File: config.mk
export PLATFORM = ihp-sg13g2
export DESIGN_NAME = link_rx_descrambler_flat
export DESIGN_NICKNAME = d
export VERILOG_FILES = /design/src/rtl/sata_link_pkg.sv /design/src/rtl/link_rx_descrambler_if.sv /design/src/rtl/link_lfsr_step.sv /design/src/rtl/link_rx_descrambler.sv /design/src/flat_wrapper.sv
export SDC_FILE = /design/constraint.sdc
export NUM_CORES = 1
export LEC_CHECK = 0
export BUFFER_PORTS_ARGS = -buffer_cell sg13g2_buf_2
export CAP_MARGIN = 20
export CORE_UTILIZATION = 45
export DETAILED_ROUTE_END_ITERATION = 10
export PLACE_DENSITY = 0.68
export SETUP_SLACK_MARGIN = 0.02
export SYNTH_ARGS = -nofsm -noshare
export SYNTH_HDL_FRONTEND = slang
export SYNTH_HIERARCHICAL = 1
export SYNTH_SLANG_ARGS = --single-unit
export TNS_END_PERCENT = 100
File: constraint.sdc
create_clock -name clk -period 2.5 [get_ports clk]
set_input_delay 0.375 -clock clk [delete_from_list [all_inputs] [get_ports clk]]
set_output_delay 0.375 -clock clk [all_outputs]
set_load 0.03 [all_outputs]
File: src/rtl/sata_link_pkg.sv
// Shared SATA link-layer definitions: primitive dwords, primitive enum,
// receive FSM states, scrambler seed and the primitive decoder.
package sata_link_pkg;

  localparam logic [31:0] DW_ALIGN = 32'h7B4A4ABC;
  localparam logic [31:0] DW_CONT  = 32'h9999AA7C;
  localparam logic [31:0] DW_SOF   = 32'h3737B57C;
  localparam logic [31:0] DW_EOF   = 32'hD5D5B57C;
  localparam logic [31:0] DW_HOLD  = 32'hD5D5AA7C;
  localparam logic [31:0] DW_HOLDA = 32'h9595AA7C;
  localparam logic [31:0] DW_SYNC  = 32'hB5B5957C;
  localparam logic [31:0] DW_X_RDY = 32'h5757B57C;
  localparam logic [31:0] DW_R_RDY = 32'h4A4A957C;
  localparam logic [31:0] DW_R_IP  = 32'h5555B57C;
  localparam logic [31:0] DW_R_OK  = 32'h3535B57C;
  localparam logic [31:0] DW_R_ERR = 32'h5656B57C;
  localparam logic [31:0] DW_WTRM  = 32'h5858B57C;
  localparam logic [31:0] DW_DMAT  = 32'h3636B57C;

  localparam logic [3:0]  K_PRIM = 4'b0001;
  localparam logic [3:0]  K_DATA = 4'b0000;

  localparam logic [15:0] LFSR_SEED = 16'hF0F6;

  typedef enum logic [4:0] {
    PRIM_NONE,
    PRIM_ALIGN,
    PRIM_CONT,
    PRIM_SOF,
    PRIM_EOF,
    PRIM_HOLD,
    PRIM_HOLDA,
    PRIM_SYNC,
    PRIM_X_RDY,
    PRIM_R_RDY,
    PRIM_R_IP,
    PRIM_R_OK,
    PRIM_R_ERR,
    PRIM_WTRM,
    PRIM_DMAT,
    PRIM_UNKNOWN
  } prim_e;

  typedef enum logic [0:0] {
    ST_IDLE,
    ST_REPEAT
  } rx_state_e;

  function automatic prim_e decode_prim(input logic [31:0] dw);
    prim_e p;
    case (dw)
      DW_ALIGN: p = PRIM_ALIGN;
      DW_CONT:  p = PRIM_CONT;
      DW_SOF:   p = PRIM_SOF;
      DW_EOF:   p = PRIM_EOF;
      DW_HOLD:  p = PRIM_HOLD;
      DW_HOLDA: p = PRIM_HOLDA;
      DW_SYNC:  p = PRIM_SYNC;
      DW_X_RDY: p = PRIM_X_RDY;
      DW_R_RDY: p = PRIM_R_RDY;
      DW_R_IP:  p = PRIM_R_IP;
      DW_R_OK:  p = PRIM_R_OK;
      DW_R_ERR: p = PRIM_R_ERR;
      DW_WTRM:  p = PRIM_WTRM;
      DW_DMAT:  p = PRIM_DMAT;
      default:  p = PRIM_UNKNOWN;
    endcase
    return p;
  endfunction

endpackage

File: src/rtl/link_rx_descrambler_if.sv
// PHY-side dword stream in, classified primitive/data stream out.
// No backpressure: every val_in dword is consumed in the cycle it is valid.
interface link_rx_descrambler_if;
  import sata_link_pkg::*;

  logic        val_in;
  logic [31:0] data_in;
  logic [3:0]  charisk_in;

  logic        prim_val;
  prim_e       prim_code;
  logic        data_val;
  logic [31:0] data_out;
  logic        sof;
  logic        eof;
  logic        in_frame;
  logic        err;
  rx_state_e   dbg_state;

  modport slave (
    input  val_in, data_in, charisk_in,
    output prim_val, prim_code, data_val, data_out,
    output sof, eof, in_frame, err, dbg_state
  );

  modport master (
    output val_in, data_in, charisk_in,
    input  prim_val, prim_code, data_val, data_out,
    input  sof, eof, in_frame, err, dbg_state
  );
endinterface

File: src/rtl/link_lfsr_step.sv
// One dword step of the SATA scrambler, x^16+x^15+x^13+x^4+1.
// The state is the last 16 sequence bits, oldest in bit 0; the mask is the next 32.
module link_lfsr_step (
  input  logic [15:0] i_state,
  output logic [31:0] o_mask,
  output logic [15:0] o_next_state
);

  logic [47:0] w_seq;

  always_comb begin
    w_seq = {32'h0, i_state};
    for (int n = 16; n < 48; n++) begin
      w_seq[n] = w_seq[n-1] ^ w_seq[n-3] ^ w_seq[n-12] ^ w_seq[n-16];
    end
  end

  // The newest 16 bits of this dword's mask carry the sequence into the next dword.
  assign o_mask       = w_seq[47:16];
  assign o_next_state = w_seq[47:32];

endmodule

File: src/rtl/link_rx_descrambler.sv
// SATA link receive front end: primitive classification, CONT expansion,
// SOF/EOF framing and data descrambling, all outputs registered.
module link_rx_descrambler
  import sata_link_pkg::*;
#(
  parameter int DATA_BYTE_WIDTH = 4
) (
  input logic                  clk,
  input logic                  rst,
  link_rx_descrambler_if.slave link
);

  if (DATA_BYTE_WIDTH != 4) begin : g_width_check
    $error("link_rx_descrambler: only DATA_BYTE_WIDTH=4 is supported");
  end

  rx_state_e   r_state,     w_state_nxt;
  prim_e       r_last_prim, w_last_prim_nxt;
  logic        r_last_vld,  w_last_vld_nxt;
  logic        r_in_frame,  w_in_frame_nxt;
  logic [15:0] r_lfsr,      w_lfsr_nxt;

  logic        r_prim_val,  w_prim_val_nxt;
  prim_e       r_prim_code, w_prim_code_nxt;
  logic        r_data_val,  w_data_val_nxt;
  logic [31:0] r_data_out,  w_data_out_nxt;
  logic        r_sof,       w_sof_nxt;
  logic        r_eof,       w_eof_nxt;
  logic        r_err,       w_err_nxt;

  logic [31:0] w_mask;
  logic [15:0] w_lfsr_adv;
  logic        w_is_prim;
  logic        w_is_data;
  prim_e       w_code;

  link_lfsr_step u_lfsr_step (
    .i_state      (r_lfsr),
    .o_mask       (w_mask),
    .o_next_state (w_lfsr_adv)
  );

  assign w_is_prim = (link.charisk_in == K_PRIM);
  assign w_is_data = (link.charisk_in == K_DATA);
  assign w_code    = decode_prim(link.data_in);

  always_comb begin
    w_state_nxt     = r_state;
    w_last_prim_nxt = r_last_prim;
    w_last_vld_nxt  = r_last_vld;
    w_in_frame_nxt  = r_in_frame;
    w_lfsr_nxt      = r_lfsr;
    w_prim_val_nxt  = 1'b0;
    w_prim_code_nxt = PRIM_NONE;
    w_data_val_nxt  = 1'b0;
    w_data_out_nxt  = r_data_out;
    w_sof_nxt       = 1'b0;
    w_eof_nxt       = 1'b0;
    w_err_nxt       = 1'b0;

    if (link.val_in) begin
      if (w_is_prim) begin
        case (w_code)
          PRIM_ALIGN: begin
          end
          PRIM_CONT: begin
            // REPEAT implies last_prim is valid, so one test covers both states.
            if (r_last_vld) begin
              w_state_nxt     = ST_REPEAT;
              w_prim_val_nxt  = 1'b1;
              w_prim_code_nxt = r_last_prim;
            end else begin
              w_err_nxt = 1'b1;
            end
          end
          default: begin
            w_prim_val_nxt  = 1'b1;
            w_prim_code_nxt = w_code;
            w_last_prim_nxt = w_code;
            w_last_vld_nxt  = 1'b1;
            w_state_nxt     = ST_IDLE;
            if (w_code == PRIM_UNKNOWN) begin
              w_err_nxt = 1'b1;
            end
            if (w_code == PRIM_SOF) begin
              w_lfsr_nxt     = LFSR_SEED;
              w_in_frame_nxt = 1'b1;
              w_sof_nxt      = 1'b1;
              w_err_nxt      = r_in_frame;
            end
            if (w_code == PRIM_EOF) begin
              if (r_in_frame) begin
                w_in_frame_nxt = 1'b0;
                w_eof_nxt      = 1'b1;
              end else begin
                w_err_nxt = 1'b1;
              end
            end
            if (w_code == PRIM_SYNC && r_in_frame) begin
              w_in_frame_nxt = 1'b0;
              w_err_nxt      = 1'b1;
            end
          end
        endcase
      end else if (w_is_data) begin
        if (r_state == ST_REPEAT) begin
          w_prim_val_nxt  = 1'b1;
          w_prim_code_nxt = r_last_prim;
        end else if (r_in_frame) begin
          w_data_val_nxt = 1'b1;
          w_data_out_nxt = link.data_in ^ w_mask;
          w_lfsr_nxt     = w_lfsr_adv;
        end else begin
          w_err_nxt = 1'b1;
        end
      end else begin
        w_err_nxt = 1'b1;
      end
    end
  end

  always_ff @(posedge clk) begin
    if (rst) begin
      r_state     <= ST_IDLE;
      r_last_prim <= PRIM_NONE;
      r_last_vld  <= 1'b0;
      r_in_frame  <= 1'b0;
      r_lfsr      <= LFSR_SEED;
      r_prim_val  <= 1'b0;
      r_prim_code <= PRIM_NONE;
      r_data_val  <= 1'b0;
      r_data_out  <= 32'h0;
      r_sof       <= 1'b0;
      r_eof       <= 1'b0;
      r_err       <= 1'b0;
    end else begin
      r_state     <= w_state_nxt;
      r_last_prim <= w_last_prim_nxt;
      r_last_vld  <= w_last_vld_nxt;
      r_in_frame  <= w_in_frame_nxt;
      r_lfsr      <= w_lfsr_nxt;
      r_prim_val  <= w_prim_val_nxt;
      r_prim_code <= w_prim_code_nxt;
      r_data_val  <= w_data_val_nxt;
      r_data_out  <= w_data_out_nxt;
      r_sof       <= w_sof_nxt;
      r_eof       <= w_eof_nxt;
      r_err       <= w_err_nxt;
    end
  end

  assign link.prim_val  = r_prim_val;
  assign link.prim_code = r_prim_code;
  assign link.data_val  = r_data_val;
  assign link.data_out  = r_data_out;
  assign link.sof       = r_sof;
  assign link.eof       = r_eof;
  assign link.in_frame  = r_in_frame;
  assign link.err       = r_err;
  assign link.dbg_state = r_state;

endmodule

File: src/flat_wrapper.sv
// flat-port wrapper written by rule: the top's interface ports become plain ports
module link_rx_descrambler_flat import sata_link_pkg::*;
#(
  parameter int DATA_BYTE_WIDTH = 4
)
  (clk, rst, link_val_in, link_data_in, link_charisk_in, link_prim_val, link_prim_code, link_data_val, link_data_out, link_sof, link_eof, link_in_frame, link_err, link_dbg_state);
  link_rx_descrambler_if link_i ();
  input logic clk;
  input logic rst;
  input wire logic [$bits(link_i.val_in)-1:0] link_val_in;
  input wire logic [$bits(link_i.data_in)-1:0] link_data_in;
  input wire logic [$bits(link_i.charisk_in)-1:0] link_charisk_in;
  output wire logic [$bits(link_i.prim_val)-1:0] link_prim_val;
  output wire logic [$bits(link_i.prim_code)-1:0] link_prim_code;
  output wire logic [$bits(link_i.data_val)-1:0] link_data_val;
  output wire logic [$bits(link_i.data_out)-1:0] link_data_out;
  output wire logic [$bits(link_i.sof)-1:0] link_sof;
  output wire logic [$bits(link_i.eof)-1:0] link_eof;
  output wire logic [$bits(link_i.in_frame)-1:0] link_in_frame;
  output wire logic [$bits(link_i.err)-1:0] link_err;
  output wire logic [$bits(link_i.dbg_state)-1:0] link_dbg_state;
  assign link_i.val_in = link_val_in;
  assign link_i.data_in = link_data_in;
  assign link_i.charisk_in = link_charisk_in;
  assign link_prim_val = link_i.prim_val;
  assign link_prim_code = link_i.prim_code;
  assign link_data_val = link_i.data_val;
  assign link_data_out = link_i.data_out;
  assign link_sof = link_i.sof;
  assign link_eof = link_i.eof;
  assign link_in_frame = link_i.in_frame;
  assign link_err = link_i.err;
  assign link_dbg_state = link_i.dbg_state;
  link_rx_descrambler #(.DATA_BYTE_WIDTH(DATA_BYTE_WIDTH)) u_core (.clk(clk), .rst(rst), .link(link_i));
endmodule
======== Word level (Yosys, flattened, before mapping) ========
Index checks and enable logic that the tools add are counted.
storage, ports and cells
  word-level logic and storage cells ...... 190
  flip-flop bits (word level) ............. 66
  ROM bits ................................ 0
  output and inout bits ................... 44
  memories kept ........................... 0
  bits in latches ......................... 0
  bits of input ports ..................... 39
  bits in writable memories ............... 0
operators by class
  bitwise operators ....................... 104
  multiply operators ...................... 0
  shift operators ......................... 0
  $lt $le $gt $ge ......................... 0
  reductions and logical operators ........ 13
  equality and inequality tests ........... 25
  mux-type cells .......................... 36
  add/subtract/negate cells ............... 0
  div/mod/pow operators ................... 0
operators by type and width
  cell                                                                     count
  32-bit by 31-bit equality test with 1-bit output, second input constant  6
  32-bit equality test, second input constant                              5
  32-bit by 30-bit equality test with 1-bit output, second input constant  3
  16-bit 2-to-1 mux                                                        6
  1-bit XOR                                                                96
  4-bit case mux with 14 select lines                                      1
  32-bit XOR                                                               1
  1-bit 2-to-1 mux                                                         21
  5-bit 2-to-1 mux                                                         4
  5-bit case mux with 2 select lines                                       1
  5-bit OR reduction                                                       2
  4-bit by 1-bit equality test with 1-bit output, second input constant    2
  4-bit by 2-bit equality test with 1-bit output, second input constant    2
  4-bit by 3-bit equality test with 1-bit output, second input constant    2
  1-bit NOT                                                                7
  2-bit != test, second input constant                                     3
  1-bit case mux with 2 select lines                                       3
  6-bit AND reduction                                                      1
  6-bit OR reduction                                                       1
  5-bit AND reduction                                                      1
  4-bit equality test, second input constant                               1
  4-bit zero test                                                          1
  4-bit AND reduction                                                      1
  2-bit nonzero test                                                       2
  4 further kinds                                                          5

======== Logic depth before layout (Yosys ltp) ========
Gate-level depths: netlist (run 1).
  depth after elaboration ................. 100
  mapped depth ............................ 15
  gate-level depth less buffers ........... 13

======== Cells and area by module ========
Netlist (run 1), hierarchy kept.
by module, submodules not included
  module               cells each  seq. area each (um^2)  area each (um^2)  times used
  link_rx_descrambler  450         3135.3                 6832.9            1
  link_lfsr_step       154         0.0                    2077.5            1

======== Worst setup path after synthesis (run 1) ========
Ideal clock, no wire load.
  path type ............................... register -> register
  start point ............................. reg u_core.r_lfsr[6]
  end point ............................... reg u_core.r_lfsr[13]
  data required time ...................... 2.375 ns
  arrival ................................. 2.372 ns
  library setup time ...................... 0.125 ns
  period minus slack after synthesis ...... 2.497 ns
  buffers on the path ..................... 1
  stages on the path, launching flop included .. 14
  slack ................................... 0.003 ns
  cell sequence ........................... dfrbpq_1 xnor2_1 xnor2_1 xnor2_1 xor2_1 xnor2_1 xnor2_1 xor2_1 xnor2_1 xnor2_1 buf_1 nand3b_1 o21ai_1 nand2_1
between the ends
  word-level cells in the longest chain between the ends .. 87
RTL lines
  item                         RTL line                    RTL
  start: declaration           link_rx_descrambler.sv:21   logic [15:0] r_lfsr, w_lfsr_nxt;
  start signal: assignment     link_rx_descrambler.sv:141  r_lfsr <= w_lfsr_nxt;
  1-bit XOR (58 in series)     link_lfsr_step.sv:14        w_seq[n] = w_seq[n-1] ^ w_seq[n-3] ^ w_seq[n-12] ^ w_seq[n-16];
  1-bit XOR (*)                link_lfsr_step.sv:14
  via u_core.w_mask[21]        link_rx_descrambler.sv:31   logic [31:0] w_mask;
  1-bit XOR (*) (3 in series)  link_lfsr_step.sv:14
  via u_core.w_mask[22]        link_rx_descrambler.sv:31
  1-bit XOR (18 in series)     link_lfsr_step.sv:14
  1-bit XOR (*) (3 in series)  link_lfsr_step.sv:14
  via u_core.w_mask[29]        link_rx_descrambler.sv:31
  16-bit 2-to-1 mux (*)        link_rx_descrambler.sv:109  end else if (r_in_frame) begin
  16-bit 2-to-1 mux (*)        link_rx_descrambler.sv:106  if (r_state == ST_REPEAT) begin
  16-bit 2-to-1 mux (*)        link_rx_descrambler.sv:105  end else if (w_is_data) begin
  16-bit 2-to-1 mux (*)        link_rx_descrambler.sv:62   if (w_is_prim) begin
Mark *: on every way through the listed nets, which the timed path passes. The rest lies on a longest branch. The select of a mux whose other input is x is not followed.
A chain may end at the register's enable or synchronous reset.

======== Worst setup path after layout (run 1) ========
  start point ............................. reg u_core.r_lfsr[12]
  end point ............................... reg u_core.r_data_out[28], in the netlist u_core/link.data_out[28]
between the ends
  word-level cells in the longest chain between the ends .. 63
RTL lines
  item                         RTL line                    RTL
  1-bit XOR (39 in series)     link_lfsr_step.sv:14
  1-bit XOR (*) (2 in series)  link_lfsr_step.sv:14
  via u_core.w_mask[21]        link_rx_descrambler.sv:31
  1-bit XOR (18 in series)     link_lfsr_step.sv:14
  1-bit XOR (*) (3 in series)  link_lfsr_step.sv:14
  via u_core.w_mask[28]        link_rx_descrambler.sv:31
  32-bit XOR (*)               link_rx_descrambler.sv:111  w_data_out_nxt = link.data_in ^ w_mask;
  end signal: assignment       link_rx_descrambler.sv:145  r_data_out <= w_data_out_nxt;
  end: declaration             link_rx_descrambler.sv:26   logic [31:0] r_data_out, w_data_out_nxt;
Mark *: on every way through the listed nets, which the timed path passes. The rest lies on a longest branch.

==> impl_metrics.toml, run 1 <==
[outcome]
status = "complete, but fails checks"
violations = "max-fanout violations"

[detailed_routing]
drc_errors = 0
wl_metal3_um = 8400
drt_wl_total_um = 20900
wl_metal4_um = 1090
wl_per_cell_um = 26.7
viasPerCell = 5.90
firstDrtPassIters = 4
drt_iter0_markers = 391
via_count = 4623
ant_nets = 0
routedLengthmetal2_um = 11400

[pwr]
cellLeakagePower_nw = 568
peakVddDrop_v = 0.00392
power_density_nw_per_um2 = 258

[timing]
relSlewSlack = 0.867
fin_skew_ps = 5.18
slew_viol_final = 0
clock.fmax_ghz = 0.418
min_period_over_period = 0.956
drv_fanout = 1
fin_crit_ps = 2390
tns_ps = 0
hold_viol = 0
setup_viol = 0
whs_ps = 287
rsz0062_at_grt = "yes"
worstMarginPinSlew_ps = 335

[critical_path]
crit_chain = "xnor2_1, xnor2_1, xor2_1, xnor2_1, xor2_1, xnor2_1, xor2_1, buf_1, xnor2_1, xnor2_1, xnor2_1, nand2_1, o21ai_1, nor2_1"
start_kind = "flop"
crit_slowest_cell = "dfrbpq_1"
rr_worst_depth = 14
reg2reg_to = "u_core/link.data_out[28]"
crit_buf_inv = 1
r2r_slack_ps = 110
cpPeakStageDelay_ps = 250
crit_family = "XOR/XNOR gates"
crit_fanout = 5
cp.required_ps = 2670
critPathCaptureType = "flop"
cp.arrival_ps = 2560
rr_startpoint = "u_core/r_lfsr[12]"
crit_top_cell = "xnor2_1"
worst-setup-path-type = "flop to flop"

[global_routing]
grt_start_max_net_pins = 17
overflow = 0
grt_pass1_wl_um = 31200
grtUsageTotal = 0.0906
antenna_found_initial = 0
grt_pass1_vias = 4533

[place]
io_buffers = 81
dp_cells = 746
gp_congestion = 0.511
hpwl_um = 17000

[hold_path]
hold_end = "u_core/link.prim_code[0]"
hp-start = "u_core/r_last_prim[0]"
holdPathStages = 2
hp-class = "flop to flop"

[floorplan]
coreArea_sq_um = 19100
n_tap_cell = 0
io_pins = 83
initial_core_util = 0.467
rows = 36
die-area_sq_um = 30900
die_x_um = 176
die_y_um = 176

[clock_tree]
cts_buffers = 17
cts.sinks = 64
clk_pin_slew_ps = 30
hold_buffers = 0
cts_resized = 0
cts_tree = "done"
cts_root_buf = "buf_8"
htree_levels = 4
clock_latency_ps = 290
clk_path_buf_depth = 2

[yosys]
synth.distinct_cells = 37
syn_area_sq_um = 8910
ys_seq_area_frac = 0.352
syn-instance-count = 604
synth-seq-cells = 64
ys.flop_type = "dfrbpq_1"
syn-mean-instance-area_sq_um = 14.8
yosysWarnings = 5

[layout]
nets = 824
most-common-layout-cells = "xnor2_1, buf_2, nand2_1"
drive_above_1_share = 0.143
diodes = 0
mostFrequentLayoutCell = "xnor2_1"
instances_no_fill = 783
areaGrowthSynthToFinish_pct = 22.3

[job]
drv_cap = 0
==> cell usage after synthesis, types with 11 or more instances <==
cell type | n | share of area
a21oi_1 | 23 | 0.023
nand2_1 | 68 | 0.055
nor3_1 | 13 | 0.013
nor2_1 | 45 | 0.037
nand3b_1 | 12 | 0.017
xnor2_1 | 133 | 0.22
o21ai_1 | 58 | 0.059
buf_1 | 35 | 0.029
nand2b_1 | 11 | 0.011
dfrbpq_1 | 64 | 0.35
xor2_1 | 31 | 0.050
nand3_1 | 15 | 0.015
nand4_1 | 11 | 0.013
and2_1 | 12 | 0.012
==> kinds of logic after synthesis <==
logic type | synth area share
AND/OR/NAND/NOR | 0.232
XOR/XNOR | 0.267
AO/OA/AOI/OAI | 0.0924
flip-flops | 0.352
buffers and inverters | 0.0552
other | 0.00163
==> worst register-to-register path, stage delays in order (launching register included) <==
cell and delay (ps):
dfrbpq_1 250, xnor2_1 150, xnor2_1 170, xor2_1 250
xnor2_1 170, xor2_1 190, xnor2_1 170, xor2_1 180
buf_1 150, xnor2_1 120, xnor2_1 160, xnor2_1 130
nand2_1 70, o21ai_1 50, nor2_1 50
==> timing repair <==
action	4_1_cts	5_1_grt
endpoints found under the setup margin	0	11
setup buffers	0	20
hold endpoints to repair	0	0
==> power breakdown <==
group | switching [W] | total (W) | internal, W
logic | 0.0000734 | 0.000111 | 0.0000379
clock network | 0.000376 | 0.00133 | 0.000955
registers | 0.00000107 | 0.00137 | 0.00137
total | 0.000451 | 0.00281 | 0.00236
==> worst max path at each step <==
| stage | from | cells past startpoint | slack [ps] | end |
|---|---|---|---|---|
| floorplan | u_core/r_lfsr[6] | 13 | 30 | u_core/r_lfsr[13] |
| global placement | u_core/r_lfsr[12] | 13 | 200 | u_core/link.data_out[24] |
| detailed placement | u_core/r_lfsr[5] | 14 | 120 | u_core/link.data_out[28] |
| CTS | u_core/r_lfsr[2] | 14 | 120 | u_core/link.data_out[28] |
| global route | u_core/r_lfsr[12] | 14 | -30 | u_core/link.data_out[28] |
| finish | u_core/r_lfsr[12] | 14 | 110 | u_core/link.data_out[28] |
==> layout make-up <==
class | instances | area, sq um
Fill cell | 1065 | 8180
Sequential cell | 64 | 3140
Tie cell | 65 | 472
Multi-Input combinational cell | 481 | 5270
Clock buffer | 17 | 749
Inverter | 10 | 54.4
Timing Repair Buffer | 146 | 1210
==> metrics by stage <==
| stage | worst slack, ps | area (sq um) | util | power (W) |
|---|---|---|---|---|
| 2_1_floorplan | 27.5 | 9370 | - | 0.00144 |
| 3_5_place_dp | 116 | 9990 | 0.524 | 0.00149 |
| 3_3_place_gp | 197 | 9990 | 0.524 | 0.00149 |
| 6_report | 110 | 10900 | 0.571 | 0.00281 |
| 4_1_cts | 124 | 10700 | 0.563 | 0.00283 |
| 5_1_grt | -27.4 | 10900 | 0.571 | 0.00289 |
==> metal layers <==
metal	up-vias	track usage	share of wire
Metal2	2135	0.242	0.55
Metal1	2333	-	-
Metal5	-	0	0.00076
Metal3	153	0.130	0.40
Metal4	2	0.00410	0.052
==> registers in the layout (all words and copies together) (netlist names) <==
name	count
u_core/link.sof	1
u_core/r_lfsr	16
u_core/link.prim_code	4
u_core/link.eof	1
u_core/r_last_prim	4
u_core/link.err	1
u_core/link.in_frame	1
u_core/link.data_out	32
u_core/link.dbg_state	1
u_core/link.data_val	1
u_core/r_last_vld	1
u_core/link.prim_val	1
Note: power is estimated with default switching activity, not from simulation.
==> run 2: changes to the inputs <==
Settings changed: ABC_AREA set to 1.
==> run 2 against run 1 <==
The run ends with max-fanout violations, negative setup slack unresolved; non-clock buffer count increased by 115; register-to-register slack got worse by 1500 ps; cell count rose by 37%; sequential share of layout area decreased by 4.6 points; clock-buffer cell count up 15; maximum frequency fell by 38%; final area is 19% higher; routed wire length up 7.5%; first-iteration DRC count down 43%; largest cell class unchanged; hold slack lost 10 ps.
==> impl_metrics.toml, run 2 <==
[yosys]
synth-seq-cells = 64
syn-instance-count = 749
syn_area_sq_um = 9600
muxShareOfSynthArea = 0
synth_top_area_share = 0.327
syn-mean-instance-area_sq_um = 12.8
synthSimpleGateAreaFrac = 0.358
synth.area.top_cells = "dfrbpq_1, xnor2_1, nand2_1, nand2_2, nand3_1"
synthTopCellsByCount = "nand2_1, xnor2_1, nand2_2, nand3_1, dfrbpq_1"
synth_top_cell_by_area = "dfrbpq_1"
ys_seq_area_frac = 0.327
yosysWarnings = 5
synth_compound_area_frac = 0.0964
synth_most_common_cell = "nand2_1"
synth_comb_area_leader = "simple AND/OR/NAND/NOR gates"
ys.flop_type = "dfrbpq_1"
synth_xor_area_frac = 0.147
synth.distinct_cells = 31

[timing]
worstMarginPinSlew_ps = 350
clock.fmax_ghz = 0.259
setup_ws_ps = -1360
drv_fanout = 1
rsz0062_at_grt = "yes"
hold_viol = 0
relSlewSlack = 0.861
fin_skew_ps = 4.94
fin_crit_ps = 3860
slew_viol_final = 0
setup_viol = 30
min_period_over_period = 1.54
tns_ps = -21540

[layout]
drive_above_1_share = 0.262
multi_input_area_sq_um = 5970
seq_area_sq_um = 3140
mostFrequentLayoutCell = "buf_1"
areaGrowthSynthToFinish_pct = 35.3
nets = 1098
most-common-layout-cells = "buf_1, nand2_2, nand2_1"
largest_reg_flops = 32
fillerInstances = 1174
diodes = 0

[detailed_routing]
drt_iter0_markers = 221
wl_per_cell_um = 21.0
via_count = 5648
viasPerCell = 5.27
wl_metal3_um = 10700
ant_nets = 0
drc_errors = 0
firstDrtPassIters = 5
drt_wl_total_um = 22500
routedLengthmetal2_um = 11100
wl_metal4_um = 719

[outcome]
violations = "max-fanout violations, negative setup slack"
status = "complete, but fails checks"

[clock_tree]
clk_path_buf_depth = 2
cts_tree = "done"
cts_root_buf = "buf_8"
cts.sinks = 64
clock_latency_ps = 300
hold_buffers = 0
htree_levels = 4
cts_buffers = 17
clk_pin_slew_ps = 30

[floorplan]
n_tap_cell = 0
rows = 38
die_x_um = 181
initial_core_util = 0.459
die_y_um = 181
coreArea_sq_um = 20900
die-area_sq_um = 32800
io_pins = 83

[global_routing]
grt_start_max_net_pins = 17
grt_pass1_vias = 5629
antenna_found_initial = 0
overflow = 0
grtUsageTotal = 0.0932
grt_pass1_wl_um = 34800

[hold_path]
hp-class = "input port to flop"
hp-start = "link_charisk_in[0]"

[critical_path]
critPathCaptureType = "flop"
cpPeakStageDelay_ps = 210
rr_startpoint = "u_core/r_lfsr[15]"
cp.arrival_ps = 4040
crit_slowest_cell = "dfrbpq_2"
start_kind = "flop"
crit_top_cell = "nand2_2"
worst-setup-path-type = "flop to flop"
crit_fanout = 5
cp-startpoint = "u_core/r_lfsr[15]"
cp.required_ps = 2680

[place]
io_buffers = 81
hpwl_um = 18000
gp_congestion = 0.542

[job]
drv_cap = 0
==> run 2: changes by cell type in the layout (fill, tap and decap cells not counted), moves of 12 or more <==
cell	delta
xnor2_1	-52
o21ai_1	-12
nor2_1	-14
inv_1	+39
inv_2	+12
nand2_2	+116
a21oi_1	+25
nand2_1	+38
buf_2	+14
xor2_1	-15
nand3_1	+65
buf_1	+110
==> run 2: cell families after synthesis <==
logic type | after synthesis
and+or+nand+nor | 388
AOI/OAI and AO/OA | 101
xor gates and xnor gates | 97
buffers and inverters | 97
DFF | 64
other | 2
==> run 2: through the flow <==
step	worst slack, ps	instance area, sq um	util	hold WS, ps	instances
6_report	-1360	13000	0.622	277	1072
2_1_floorplan	-1160	10100	-	292	812
3_5_place_dp	-1300	11600	0.555	306	1006
3_3_place_gp	-1260	11600	0.555	310	1006
5_1_grt	-1650	13000	0.622	258	1072
4_1_cts	-1250	12600	0.601	253	1044
==> run 2: final cells by class <==
class | instances | share of cell area
clock buffers | 32 | 0.0661
inverters | 64 | 0.0303
multi-input cells | 586 | 0.459
flip-flops and latches | 64 | 0.242
tie cells | 65 | 0.0363
repair buffers | 261 | 0.166
==> run 2: final timing paths <==
| path | end | slack (ps) | depth (start not counted) |
|---|---|---|---|
| worst max-delay path | u_core/link.data_out[31] | -1360 | 36 |
| worst min-delay path | u_core/link.eof | 280 | 3 |
| worst max register to register | u_core/link.data_out[31] | -1360 | 36 |
| worst min register to register | u_core/r_last_prim[2] | 320 | 2 |
==> run 2: critical path, delay by kind of cell, from the launching register on <==
| family | cells | cell delay (ps) |
|---|---|---|
| buf+inv | 4 | 390 |
| xor+xnor | 11 | 1520 |
| simple gates | 20 | 1600 |
| flops | 1 | 210 |
| compound gates | 1 | 80 |
==> run 2: timing repair <==
action,CTS,global route
endpoints found under the setup margin,30,34
cloned,0,0
endpoints found under the hold margin,0,0
resized for setup,19,49
pin swaps,25,52
setup buffers,6,36
==> run 2: layer usage <==
metal	global-route usage	share of wire	up-vias
Metal4	0.000547	0.032	0
Metal1	-	-	3021
Metal3	0.158	0.47	116
Metal5	0	0	-
Metal2	0.220	0.49	2511
Power of run 2 is not shown: default switching activity piles up to over one toggle a cycle in this logic, so the estimate is an artifact.
==> run 3: changes to the inputs <==
==> constraint.sdc (replaced) <==
create_clock -name clk -period 2.5 [get_ports clk]
set_input_delay 0.5 -clock clk [delete_from_list [all_inputs] [get_ports clk]]
set_output_delay 0.5 -clock clk [all_outputs]
set_load 0.03 [all_outputs]
==> run 3 against run 2 <==
The flow still finishes with violations (max-fanout violations, negative setup slack); maximum frequency shrank 6.9%; die area is the same; sequential share of layout area shrank 1.6 points; first-iteration DRC count grew 100%; critical path depth grew 5; worst setup slack lost 290 ps; flip-flop and latch count is the same; final area grew 7.2%; global-route usage grew 1.6 points; highest routed layer is now Metal5; clock skew grew 5.0 ps; core utilization grew 4.5 points; via count grew 12%.
==> impl_metrics.toml, run 3 (synthesis results as in run 2) <==
[outcome]
status = "complete, but fails checks"
violations = "max-fanout violations, negative setup slack"

[layout]
most-common-layout-cells = "buf_1, nand2_2, buf_2"
instances_no_fill = 1172
nets = 1198
diodes = 0
fillerInstances = 1064
stdcell_area_sq_um = 13900
multi_input_area_sq_um = 6010
drive_above_1_share = 0.272
areaGrowthSynthToFinish_pct = 45.1
mostFrequentLayoutCell = "buf_1"
seq_area_sq_um = 3140
largest_reg_flops = 32

[critical_path]
critPathCaptureType = "flop"
worst-setup-path-type = "flop to flop"
cpPeakStageDelay_ps = 200
crit_buf_inv = 7
crit_fanout = 4
crit_family = "simple AND/OR/NAND/NOR gates"
cp.required_ps = 2670
cp.arrival_ps = 4320
start_kind = "flop"
crit_top_cell = "nand2_2"
crit_slowest_cell = "dfrbpq_2"

[detailed_routing]
wl_per_cell_um = 22.8
ant_nets = 0
drt_wl_total_um = 26800
viasPerCell = 5.41
wl_metal3_um = 11300
routedLengthmetal2_um = 13300
wl_metal4_um = 2110
via_count = 6340
firstDrtPassIters = 5
drc_errors = 0
drt_iter0_markers = 442

[clock_tree]
clk_path_buf_depth = 2
cts_buffers = 17
cts_root_buf = "buf_8"
hold_buffers = 0
clk_pin_slew_ps = 30
cts_tree = "done"
clock_latency_ps = 310
htree_levels = 4
cts.sinks = 64

[timing]
rsz0062_at_grt = "yes"
clock.fmax_ghz = 0.241
min_period_over_period = 1.66
whs_ps = 322
slew_viol_final = 0
worstMarginPinSlew_ps = 337
drv_fanout = 1
hold_viol = 0
setup_ws_ps = -1650
fin_crit_ps = 4150
relSlewSlack = 0.866
fin_skew_ps = 9.98
setup_viol = 32

[global_routing]
antenna_found_initial = 0
grt_pass1_vias = 6377
grt_start_max_net_pins = 17
grtUsageTotal = 0.110
overflow = 0
grt_pass1_wl_um = 40900

[floorplan]
n_tap_cell = 0
die_x_um = 181
coreArea_sq_um = 20900
rows = 38
die_y_um = 181
die-area_sq_um = 32800
io_pins = 83
initial_core_util = 0.459

[job]
drv_cap = 0

[place]
placed_area_sq_um = 11600
io_buffers = 81
dp_cells = 1002
hpwl_um = 18000
gp_congestion = 0.541

[hold_path]
hp-class = "flop to flop"
[run 3: what timing repair did]
item,4_1_cts,5_1_grt
cloned,0,0
gates resized for setup,37,81
setup buffers,162,55
endpoints found under the setup margin,30,37
pin swaps,51,75
[run 3: worst min-delay path: stages (launching register included)]
cell and delay (ps):
dfrbpq_1 190, a21oi_1 70, nor2_1 30
[run 3: final timing paths]
check / startpoint / endpoint / slack [ps] / cells after the start
max reg2reg: u_core/r_lfsr[4] / u_core/link.data_out[31] / -1650 / 41
min reg2reg: u_core/r_last_prim[3] / u_core/r_last_prim[3] / 320 / 2
max: u_core/r_lfsr[4] / u_core/link.data_out[31] / -1650 / 41
min: u_core/r_last_prim[3] / u_core/r_last_prim[3] / 320 / 2
[run 3: metal layers]
layer | GRT usage | share of wire
Metal2 | 0.280 | 0.50
Metal3 | 0.164 | 0.42
Metal4 | 0.00930 | 0.079
Metal5 | 0 | 0.0025
[run 3: cell type report]
| cell class | instances | area share |
|---|---|---|
| flip-flops and latches | 64 | 0.226 |
| clock buffers | 32 | 0.0616 |
| repair buffers | 361 | 0.219 |
| tie cells | 65 | 0.0339 |
| inverters | 64 | 0.0279 |
| multi-input cells | 586 | 0.432 |
[run 3: through the flow]
step | setup TNS [ps] | util | worst slack (ps)
after global routing | -39000 | 0.667 | -1980
after global placement | -19840 | 0.554 | -1250
after CTS | -21420 | 0.656 | -1170
final | -29330 | 0.667 | -1650
after detailed placement | -21860 | 0.554 | -1350
after floorplan | -15190 | - | -1160
Power of run 3 is left out for the same reason.
